<file path="src/rtl/sos_sequencer.sv">
// sos_sequencer: drives the S/O Morse pulse generator through S-O-S words.
// Each letter is issued on func_start and held until the generator's
// func_done pulse. Timed silent gaps go between letters and between
// repeated words. busy and a one-cycle seq_done go to the key/LED logic.
// Optional feature: define SOS_ABORT_EN to add the abort input. Abort lets
// the current letter finish and then ends the sequence early.
module sos_sequencer #(
   parameter logic [15:0] T1MS          = 16'd49_999,
   parameter logic [9:0]  LETTER_GAP_MS = 10'd150,
   parameter logic [9:0]  WORD_GAP_MS   = 10'd700,
   parameter logic [3:0]  REPEAT        = 4'd1
) (
   input  logic       clk,
   input  logic       rst_n,
   input  logic       trig,
   input  logic       func_done,
`ifdef SOS_ABORT_EN
   input  logic       abort,
`endif
   output logic [1:0] func_start,
   output logic       busy,
   output logic       seq_done
);

   typedef enum logic [2:0] {
      IDLE,
      ISSUE,
      WAIT_DONE,
      LGAP,
      WGAP,
      FINISH
   } state_t;

   // A REPEAT of zero still plays one word.
   localparam logic [3:0] REP_LAST = (REPEAT == 4'd0) ? 4'd0 : (REPEAT - 4'd1);

   state_t      state_q, state_d;
   logic [1:0]  func_start_q, func_start_d;
   logic        busy_q, busy_d;
   logic        seq_done_q, seq_done_d;
   logic [1:0]  letter_idx_q, letter_idx_d;
   logic [3:0]  rep_cnt_q, rep_cnt_d;
   logic [15:0] ms_tick_q, ms_tick_d;
   logic [9:0]  ms_cnt_q, ms_cnt_d;
   logic        abort_req_q, abort_req_d;

   logic        abort_in;
   logic        abort_hit;
   logic [9:0]  gap_len;
   logic        gap_last;

`ifdef SOS_ABORT_EN
   assign abort_in = abort;
`else
   assign abort_in = 1'b0;
`endif

   // An abort counts from the cycle it is seen, and also later through the sticky request.
   assign abort_hit = abort_req_q | (abort_in && (state_q != IDLE));

   // Gap length for the current gap state, plus detection of its final cycle.
   always_comb begin
      gap_len  = (state_q == WGAP) ? WORD_GAP_MS : LETTER_GAP_MS;
      gap_last = (gap_len == 10'd0) ||
                 ((ms_tick_q == T1MS) && (ms_cnt_q == (gap_len - 10'd1)));
   end

   // Next-state logic for the sequencer, its counters and its registered outputs.
   always_comb begin
      state_d      = state_q;
      func_start_d = func_start_q;
      busy_d       = busy_q;
      seq_done_d   = 1'b0;
      letter_idx_d = letter_idx_q;
      rep_cnt_d    = rep_cnt_q;
      ms_tick_d    = ms_tick_q;
      ms_cnt_d     = ms_cnt_q;
      abort_req_d  = abort_req_q;

      if (abort_in && (state_q != IDLE) && (state_q != FINISH)) begin
         abort_req_d = 1'b1;
      end

      case (state_q)
         IDLE: begin
            if (trig) begin
               state_d      = ISSUE;
               busy_d       = 1'b1;
               letter_idx_d = 2'd0;
               rep_cnt_d    = 4'd0;
            end
         end

         ISSUE: begin
            if (abort_hit) begin
               state_d = FINISH;
            end else begin
               func_start_d = (letter_idx_q == 2'd1) ? 2'b01 : 2'b10;
               state_d      = WAIT_DONE;
            end
         end

         WAIT_DONE: begin
            if (func_done) begin
               func_start_d = 2'b00;
               ms_tick_d    = 16'd0;
               ms_cnt_d     = 10'd0;
               if (abort_hit) begin
                  state_d = FINISH;
               end else if (letter_idx_q < 2'd2) begin
                  letter_idx_d = letter_idx_q + 2'd1;
                  state_d      = LGAP;
               end else if (rep_cnt_q < REP_LAST) begin
                  letter_idx_d = 2'd0;
                  rep_cnt_d    = rep_cnt_q + 4'd1;
                  state_d      = WGAP;
               end else begin
                  state_d = FINISH;
               end
            end
         end

         LGAP, WGAP: begin
            func_start_d = 2'b00;
            if (abort_hit) begin
               state_d = FINISH;
            end else if (gap_last) begin
               ms_tick_d = 16'd0;
               ms_cnt_d  = 10'd0;
               state_d   = ISSUE;
            end else if (ms_tick_q == T1MS) begin
               ms_tick_d = 16'd0;
               ms_cnt_d  = ms_cnt_q + 10'd1;
            end else begin
               ms_tick_d = ms_tick_q + 16'd1;
            end
         end

         FINISH: begin
            func_start_d = 2'b00;
            seq_done_d   = 1'b1;
            busy_d       = 1'b0;
            letter_idx_d = 2'd0;
            rep_cnt_d    = 4'd0;
            ms_tick_d    = 16'd0;
            ms_cnt_d     = 10'd0;
            abort_req_d  = 1'b0;
            state_d      = IDLE;
         end

         default: begin
            state_d = IDLE;
         end
      endcase
   end

   // State and output registers. Reset drops func_start at once.
   always_ff @(posedge clk or negedge rst_n) begin
      if (!rst_n) begin
         state_q      <= IDLE;
         func_start_q <= 2'b00;
         busy_q       <= 1'b0;
         seq_done_q   <= 1'b0;
         letter_idx_q <= 2'd0;
         rep_cnt_q    <= 4'd0;
         ms_tick_q    <= 16'd0;
         ms_cnt_q     <= 10'd0;
         abort_req_q  <= 1'b0;
      end else begin
         state_q      <= state_d;
         func_start_q <= func_start_d;
         busy_q       <= busy_d;
         seq_done_q   <= seq_done_d;
         letter_idx_q <= letter_idx_d;
         rep_cnt_q    <= rep_cnt_d;
         ms_tick_q    <= ms_tick_d;
         ms_cnt_q     <= ms_cnt_d;
         abort_req_q  <= abort_req_d;
      end
   end

   assign func_start = func_start_q;
   assign busy       = busy_q;
   assign seq_done   = seq_done_q;

endmodule

</file>
<file path="config.mk">
export PLATFORM = asap7
export DESIGN_NAME = sos_sequencer
export DESIGN_NICKNAME = d
export VERILOG_FILES = /design/src/rtl/sos_sequencer.sv
export SDC_FILE = /design/constraint.sdc
export NUM_CORES = 1
export LEC_CHECK = 0
export BUFFER_PORTS_ARGS = -buffer_cell BUFx2_ASAP7_75t_R
export CORE_ASPECT_RATIO = 1.1
export CORE_MARGIN = 1
export CORE_UTILIZATION = 50
export CORNER = TC
export CTS_CLUSTER_SIZE = 14
export DETAILED_ROUTE_END_ITERATION = 10
export PLACE_DENSITY = 0.65
export SYNTH_ARGS = -nofsm -noshare
export SYNTH_HDL_FRONTEND = slang
export SYNTH_SLANG_ARGS = --single-unit
</file>
<file path="constraint.sdc">
# times in ps, capacitances in fF
create_clock -name clk -period 490 [get_ports clk]
set_input_delay 49 -clock clk [delete_from_list [all_inputs] [get_ports clk]]
set_output_delay 49 -clock clk [all_outputs]
set_load 1 [all_outputs]
</file>
==> results of run 1 <==
[final timing paths]
check | endpoint | cells after the start
max | ms_cnt_q[6] | 6
min | ms_cnt_q[9] | 1
max reg2reg | ms_cnt_q[6] | 6
min reg2reg | busy | 1
max in group asynchronous | ms_tick_q[0] | 1
min in group clk | busy | 4
[layout by cell type (no fill, tap or decap), types with 7 or more instances in the layout]
master                   instances
OA211x2_ASAP7_75t_R             10
OR2x2_ASAP7_75t_R                9
NOR2x1_ASAP7_75t_R              17
DFFASRHQNx1_ASAP7_75t_R         35
TIEHIx1_ASAP7_75t_R             35
AND2x2_ASAP7_75t_R              11
AO21x1_ASAP7_75t_R              13
BUFx2_ASAP7_75t_R               14
OR4x1_ASAP7_75t_R                7
AND3x1_ASAP7_75t_R              18
INVx1_ASAP7_75t_R               24
OAI21x1_ASAP7_75t_R             17
OR3x1_ASAP7_75t_R                9
AND4x1_ASAP7_75t_R               7
[synth_stat cells (all sizes together)]
cell type and count:
OAI21 17, TIEHI 1, XNOR2 3, OR2 9, INV 25, OR5 4, AOI21 2, AND3 18
AND2 12, OR3 9, NOR2 18, NOR3 3, OA21 6, OR4 7, NAND2 4, XOR2 4
DFFASRHQN 35, AND4 7, OA211 10, AO32 1, AO21 13, AOI211 1, BUF 6
[area by class of cell]
class	instances	area, um^2
timing repair buffer	8	0.598
multi-input combinational	148	15.2
tap	58	1.69
fill	319	23.4
clock buffer	8	0.714
inverter	25	1.11
tie	35	1.53
sequential	35	13.3
[metal layers]
metal / vias to the layer above / wire length [um]
M1: 796 / -
M2: 1150 / 190
M3: 91 / 252
M4: 11 / 35
M5: 0 / 9
M6: 0 / 0
M7: - / 0
[through the flow]
step           worst slack (ps)   util  power, mW
2_1_floorplan               154      -      0.232
3_3_place_gp                126  0.580      0.248
3_5_place_dp                122  0.580      0.247
4_1_cts                     118  0.593      0.297
5_1_grt                     101  0.593      0.309
6_report                    116  0.593      0.296
[power by group]
part / switching (mW) / internal [mW] / leakage, nW
sequential: 0.0262 / 0.0793 / 5.25
clock: 0.0277 / 0.0229 / 0.784
combinational: 0.0784 / 0.0618 / 17.1
total: 0.132 / 0.164 / 23.1
[registers in the layout, indices dropped and copies added, names as in the netlist]
name	cells
busy	1
ms_tick_q	16
state_q	3
ms_cnt_q	10
seq_done	1
func_start	2
letter_idx_q	2
[cell families after synthesis]
kind of cell	count (synthesis)	synth area share
AND/OR/NAND/NOR	91	0.287
AO/OA/AOI/OAI	50	0.180
flip-flops	35	0.442
buffers and inverters	31	0.0524
XOR/XNOR	7	0.0374
other	1	0.00146
[critical path: cells and delay by family (launching register included)]
| kind | cells | cell delay (ps) |
|---|---|---|
| buf+inv | 1 | 41 |
| compound gates | 2 | 57 |
| flops | 1 | 104 |
| simple gates | 3 | 148 |
==> impl_results.md, run 1 <==
- Total wirelength of the detailed-routed design: 488 um
- Final non-filler cell total: 317
- Die outline area: 95.1 um^2
- Share of Yosys cell area claimed by the top area cell type: 0.442
- Grt total ovfl: 0
- Starting utilization of the core area: 0.523
- Ant diodes: 0
- Cell count after placement: 309
- Buffers on Ports: 7
- Share of layout cells above drive strength 1: 0.239
- Count of warnings emitted by yosys: 1
- Via count of the first global-routing pass: 1,834
- Worst r2r src: state_q[2]
- Critical path class: flop to flop
- Minimum period implied by the final worst setup slack: 374 ps
- Clock tree from TritonCTS: done
- Crit-path slowest cell: DFFASRHQNx1_ASAP7_75t_R
- Buffer count from post-CTS setup fixing: 0
- Final Max Tran Viols: 0
- Final-report setup violation count: 0
- I/O pin count: 8
- Area of the core region: 57.5 um^2
- Clock transition time at the flip-flop clock pins of the worst setup and hold paths: 33 ps
- Global-route wire length before repair: 828 um
- Sequential share of the synthesized area: 0.442
- Clock Sinks: 35
- Number of violations of the max-capacitance limit: 0
- Wire length per cell after detailed routing: 1.54 um
- Power per unit of standard cell area: 8700 mW/mm^2
- Total via count in the routed design: 2,048
- Peak ir drop on the vdd network: 1590 uV
- Yosys reg bits: 35
- F_max: 2670 MHz
- Cells along the critical path: INVx1, AND3x1, AO21x1, NOR2x2, OR4x1, OAI21x1
- Worst slack on hold paths: 19.3 ps
- FF-to-FF setup slack: 116 ps
- Required time worst endpoint: 522 ps
- Timing startpoint of the critical path: state_q[2]
- Antenna viol nets, final: 0
- Maximum number of pins on one net before global-route repair: 36
- Post-synthesis cell type with the largest combined area: DFFASRHQNx1_ASAP7_75t_R
- RSZ-0062 raised after global routing: no
- Die Span Y: 10.1 um
- Final hold violation count: 0
- Post-route cell area: 34.1 um^2
- M4 global-route usage: 0.0195
- Cell area reported after detailed placement: 33.4 um^2
- Hold bufs inserted after CTS: 0
- Horiz. Die Dim: 9.39 um
- GRT Resource Usage Total: 0.0685
- Startpoint Class: flop
- Crit Path Max Fanout: 19
- DRC errors left: 0
- Tightest slew margin relative to the limit: 0.538
- Number of standard-cell rows in the floorplan: 29
- Number of resized instances in the post-cts repair step: 0
- Result of the run: completed
- Number of DRC markers in iteration 0: 57
- Worst EP arrival: 406 ps
- Number of H-tree levels: 2
- Maximum cell stage delay along the critical path: 104 ps
- Class of the tightest hold or removal check: primary input to asynchronous set/reset pin
- Layout area overhead: 13.4%
- Root buffer selected by CTS: BUFx2_ASAP7_75t_R
- Number of cells produced by synthesis: 215
- Global-route layer with the greatest usage: M2
- Number of vias per cell after detailed routing: 6.46
- Nets: 262
- Estimated wirelength of the detail-placed design: 355 um
- Routability-driven placement congestion ratio: 0.549
- Leading post-synthesis cells by cell area: DFFASRHQNx1_ASAP7_75t_R (44%), OAI21x1_ASAP7_75t_R (6.6%), AND3x1_ASAP7_75t_R (5.2%)
- Static Leak: 23.1 nW
- Global routing usage on M2: 0.156
- Count of cell types in the netlist: 27
- Bufs on Longest Clock Path: 2
- Transition time of the tightest slew-check pin: 148 ps
- Worst-skew pair later-pin latency: 52 ps
- Mean instance size in the synthesized netlist: 0.140 um^2
- Count of TritonRoute iterations in the first routing pass: 4
- Post-synthesis instance area: 30.0 um^2
- Global routing M3 resource utilization: 0.139
- Crit end category: flop
- Setup TNS: 0 ps
- Final worst clock skew: 5.45 ps
- Final Cycle Share: 0.764
- Total CTS buffers: 5
No activity file was read; power rests on OpenSTA's default activity.
==> run 2, diff against run 1 <==
==> constraint.sdc (replaced) <==
# times in ps, capacitances in fF
create_clock -name clk -period 380 [get_ports clk]
set_input_delay 38 -clock clk [delete_from_list [all_inputs] [get_ports clk]]
set_output_delay 38 -clock clk [all_outputs]
set_load 1 [all_outputs]
==> run 2 against run 1 <==
  * Final cell count increased by 1.9%
  * Count of clock-buffer cells in the layout stayed put
  * Setup slack got worse by 81 ps
  * Global-route usage grew 0.12 points
  * Register-to-register slack lost 81 ps
  * Fmax increased by 8.4%
  * Critical endpoint is now ms_tick_q[15]
  * Largest cell class unchanged
  * Non-clock buffer count increased by 6
  * Design area up 1.5%
==> impl_results.md, run 2 (same netlist as run 1, synthesis figures left out) <==
- Result of the run: completed
- Global-route wire length before repair: 836 um (+0.97%)
- Final Max Tran Viols: 0 (unchanged)
- Final standard cell utilization of the core: 0.602 (+0.00913)
- Layout area overhead: 15.1%
- Wire length per cell after detailed routing: 1.55 um (+0.76%)
- Power per unit of standard cell area: 11,300 mW/mm^2 (+30%)
- Cell area reported after detailed placement: 33.9 um^2 (+1.6%)
- Transition time of the tightest slew-check pin: 149 ps (+1.40 ps)
- Buffer count from post-CTS setup fixing: 0 (unchanged)
- Worst r2r src: ms_tick_q[6]
- Number of H-tree levels: 2 (unchanged)
- RSZ-0062 raised after global routing: no
- M4 routed wirelength: 34 um (-2.9%)
- M2 WL: 202 um (+6.3%)
- Most frequent cells in the layout: DFFASRHQNx1_ASAP7_75t_R (35), TIEHIx1_ASAP7_75t_R (35), INVx1_ASAP7_75t_R (24), AND3x1_ASAP7_75t_R (18)
- Crit Path Max Fanout: 4 (-15)
- Antenna viol nets, final: 0 (unchanged)
- Final worst clock skew: 5.55 ps (+0.0968 ps)
- FF-to-FF setup slack: 35 ps (-81 ps)
- Clock transition time at the flip-flop clock pins of the worst setup and hold paths: 32 ps (about the same)
- Horiz. Die Dim: 9.39 um (unchanged)
- Critical path class: flop to flop
- Number of vias per cell after detailed routing: 6.39 (-1.1%)
- Starting utilization of the core area: 0.523 (unchanged)
- Ant diodes: 0 (unchanged)
- Class of the tightest hold or removal check: primary input to asynchronous set/reset pin
- Area of the core region: 57.5 um^2 (unchanged)
- Max reg flops: 16 (unchanged)
- M3 Wirelength: 252 um (unchanged)
- Total wirelength of the detailed-routed design: 501 um (+2.7%)
- Die outline area: 95.1 um^2 (unchanged)
- Worst slack on hold paths: 7.31 ps (-12.0 ps)
- Min setup slack post-route: 34.6 ps (-81.1 ps)
- Bufs on Longest Clock Path: 2 (unchanged)
- Via count of the first global-routing pass: 1,808 (-1.4%)
- Share of layout cells above drive strength 1: 0.257 (+0.0172)
- Die Span Y: 10.1 um (unchanged)
- Peak ir drop on the vdd network: 2410 uV (+51%)
- Total CTS buffers: 5 (unchanged)
- Crit end category: flop
- Post-route cell area: 34.6 um^2 (+1.5%)
- Worst-skew pair later-pin latency: 53 ps (about the same)
- Setup TNS: 0 ps (unchanged)
- Number of standard-cell rows in the floorplan: 29 (unchanged)
- Number of violations of the max-capacitance limit: 0 (unchanged)
- Total via count in the routed design: 2,064 (+0.78%)
- Worst EP arrival: 383 ps (-24 ps)
- Clock tree from TritonCTS: done
- Maximum number of pins on one net before global-route repair: 36 (unchanged)
- Largest Register: ms_tick_q
- Clock Sinks: 35 (unchanged)
- Count of TritonRoute iterations in the first routing pass: 4 (unchanged)
- Timing startpoint of the critical path: ms_tick_q[6]
- GRT Resource Usage Total: 0.0697 (+0.00121)
- I/O pin count: 8 (unchanged)
- Required time worst endpoint: 417 ps (-105 ps)
- Static Leak: 24.0 nW (+3.8%)
- Final-report setup violation count: 0 (unchanged)
- Estimated wirelength of the detail-placed design: 364 um (+2.5%)
- Final hold violation count: 0 (unchanged)
- Setup Slack @ Placement: 42.2 ps (-79.8 ps)
- Number of DRC markers in iteration 0: 19 (-67%)
- Startpoint Class: flop
- F_max: 2890 MHz (+8.4%)
- Routability-driven placement congestion ratio: 0.544 (-0.98%)
- Buffers on Ports: 7 (unchanged)
- Minimum period implied by the final worst setup slack: 345 ps (-28.9 ps)
- Tightest slew margin relative to the limit: 0.534 (-0.00437)
- Nets: 268 (+2.3%)
- Final Cycle Share: 0.909 (+0.145)
- Number of resized instances in the post-cts repair step: 0 (unchanged)
- Grt total ovfl: 0 (unchanged)
- Largest registers in the final layout: ms_tick_q (16), ms_cnt_q (10), state_q (3)
- DRC errors left: 0 (unchanged)
- Root buffer selected by CTS: BUFx2_ASAP7_75t_R
- Hold bufs inserted after CTS: 0 (unchanged)
==> run 2: layout make-up <==
type                            count  area (um^2)
Timing Repair Buffer               14         1.12
Fill cell                         314         22.9
Sequential cell                    35         13.3
Tap cell                           58         1.69
Tie cell                           35         1.53
Multi-Input combinational cell    148         15.2
Clock buffer                        8        0.714
Inverter                           25         1.11
==> run 2: power by group <==
part           internal [mW]  total (mW)  switching [mW]  leakage [nW]
sequential             0.102       0.120          0.0179          5.25
clock                 0.0294      0.0647          0.0353         0.784
combinational         0.0876       0.208           0.120          17.9
==> run 2: routing by layer <==
layer / up-vias / GRT usage / part of all wire
M7: - / 0 / 0
M5: 2 / 0.0233 / 0.022
M6: 0 / 0 / 0
M4: 15 / 0.0208 / 0.068
M3: 78 / 0.136 / 0.50
M1: 808 / - / -
M2: 1161 / 0.161 / 0.40
==> run 2: critical path, cell delays in order, from the launching register on <==
cell and delay, ps:
DFFASRHQNx1_ASAP7_75t_R 78, OR5x1_ASAP7_75t_R 62, OR5x1_ASAP7_75t_R 56, OR4x1_ASAP7_75t_R 47, OR3x1_ASAP7_75t_R 33, XOR2x2_ASAP7_75t_R 35
AND2x4_ASAP7_75t_R 18
==> run 2: worst paths after layout <==
kind | to | depth (start not counted)
setup / recovery | ms_tick_q[15] | 6
hold / removal | ms_cnt_q[0] | 1
setup reg to reg | ms_tick_q[15] | 6
hold reg to reg | busy | 1
max in group asynchronous | func_start[0] | 1
min in group clk | busy | 4
==> run 2: stage by stage <==
step	cells	power, mW
floorplan	249	0.299
global placement	315	0.330
detailed placement	315	0.330
CTS	323	0.394
global route	323	0.411
finish	323	0.393
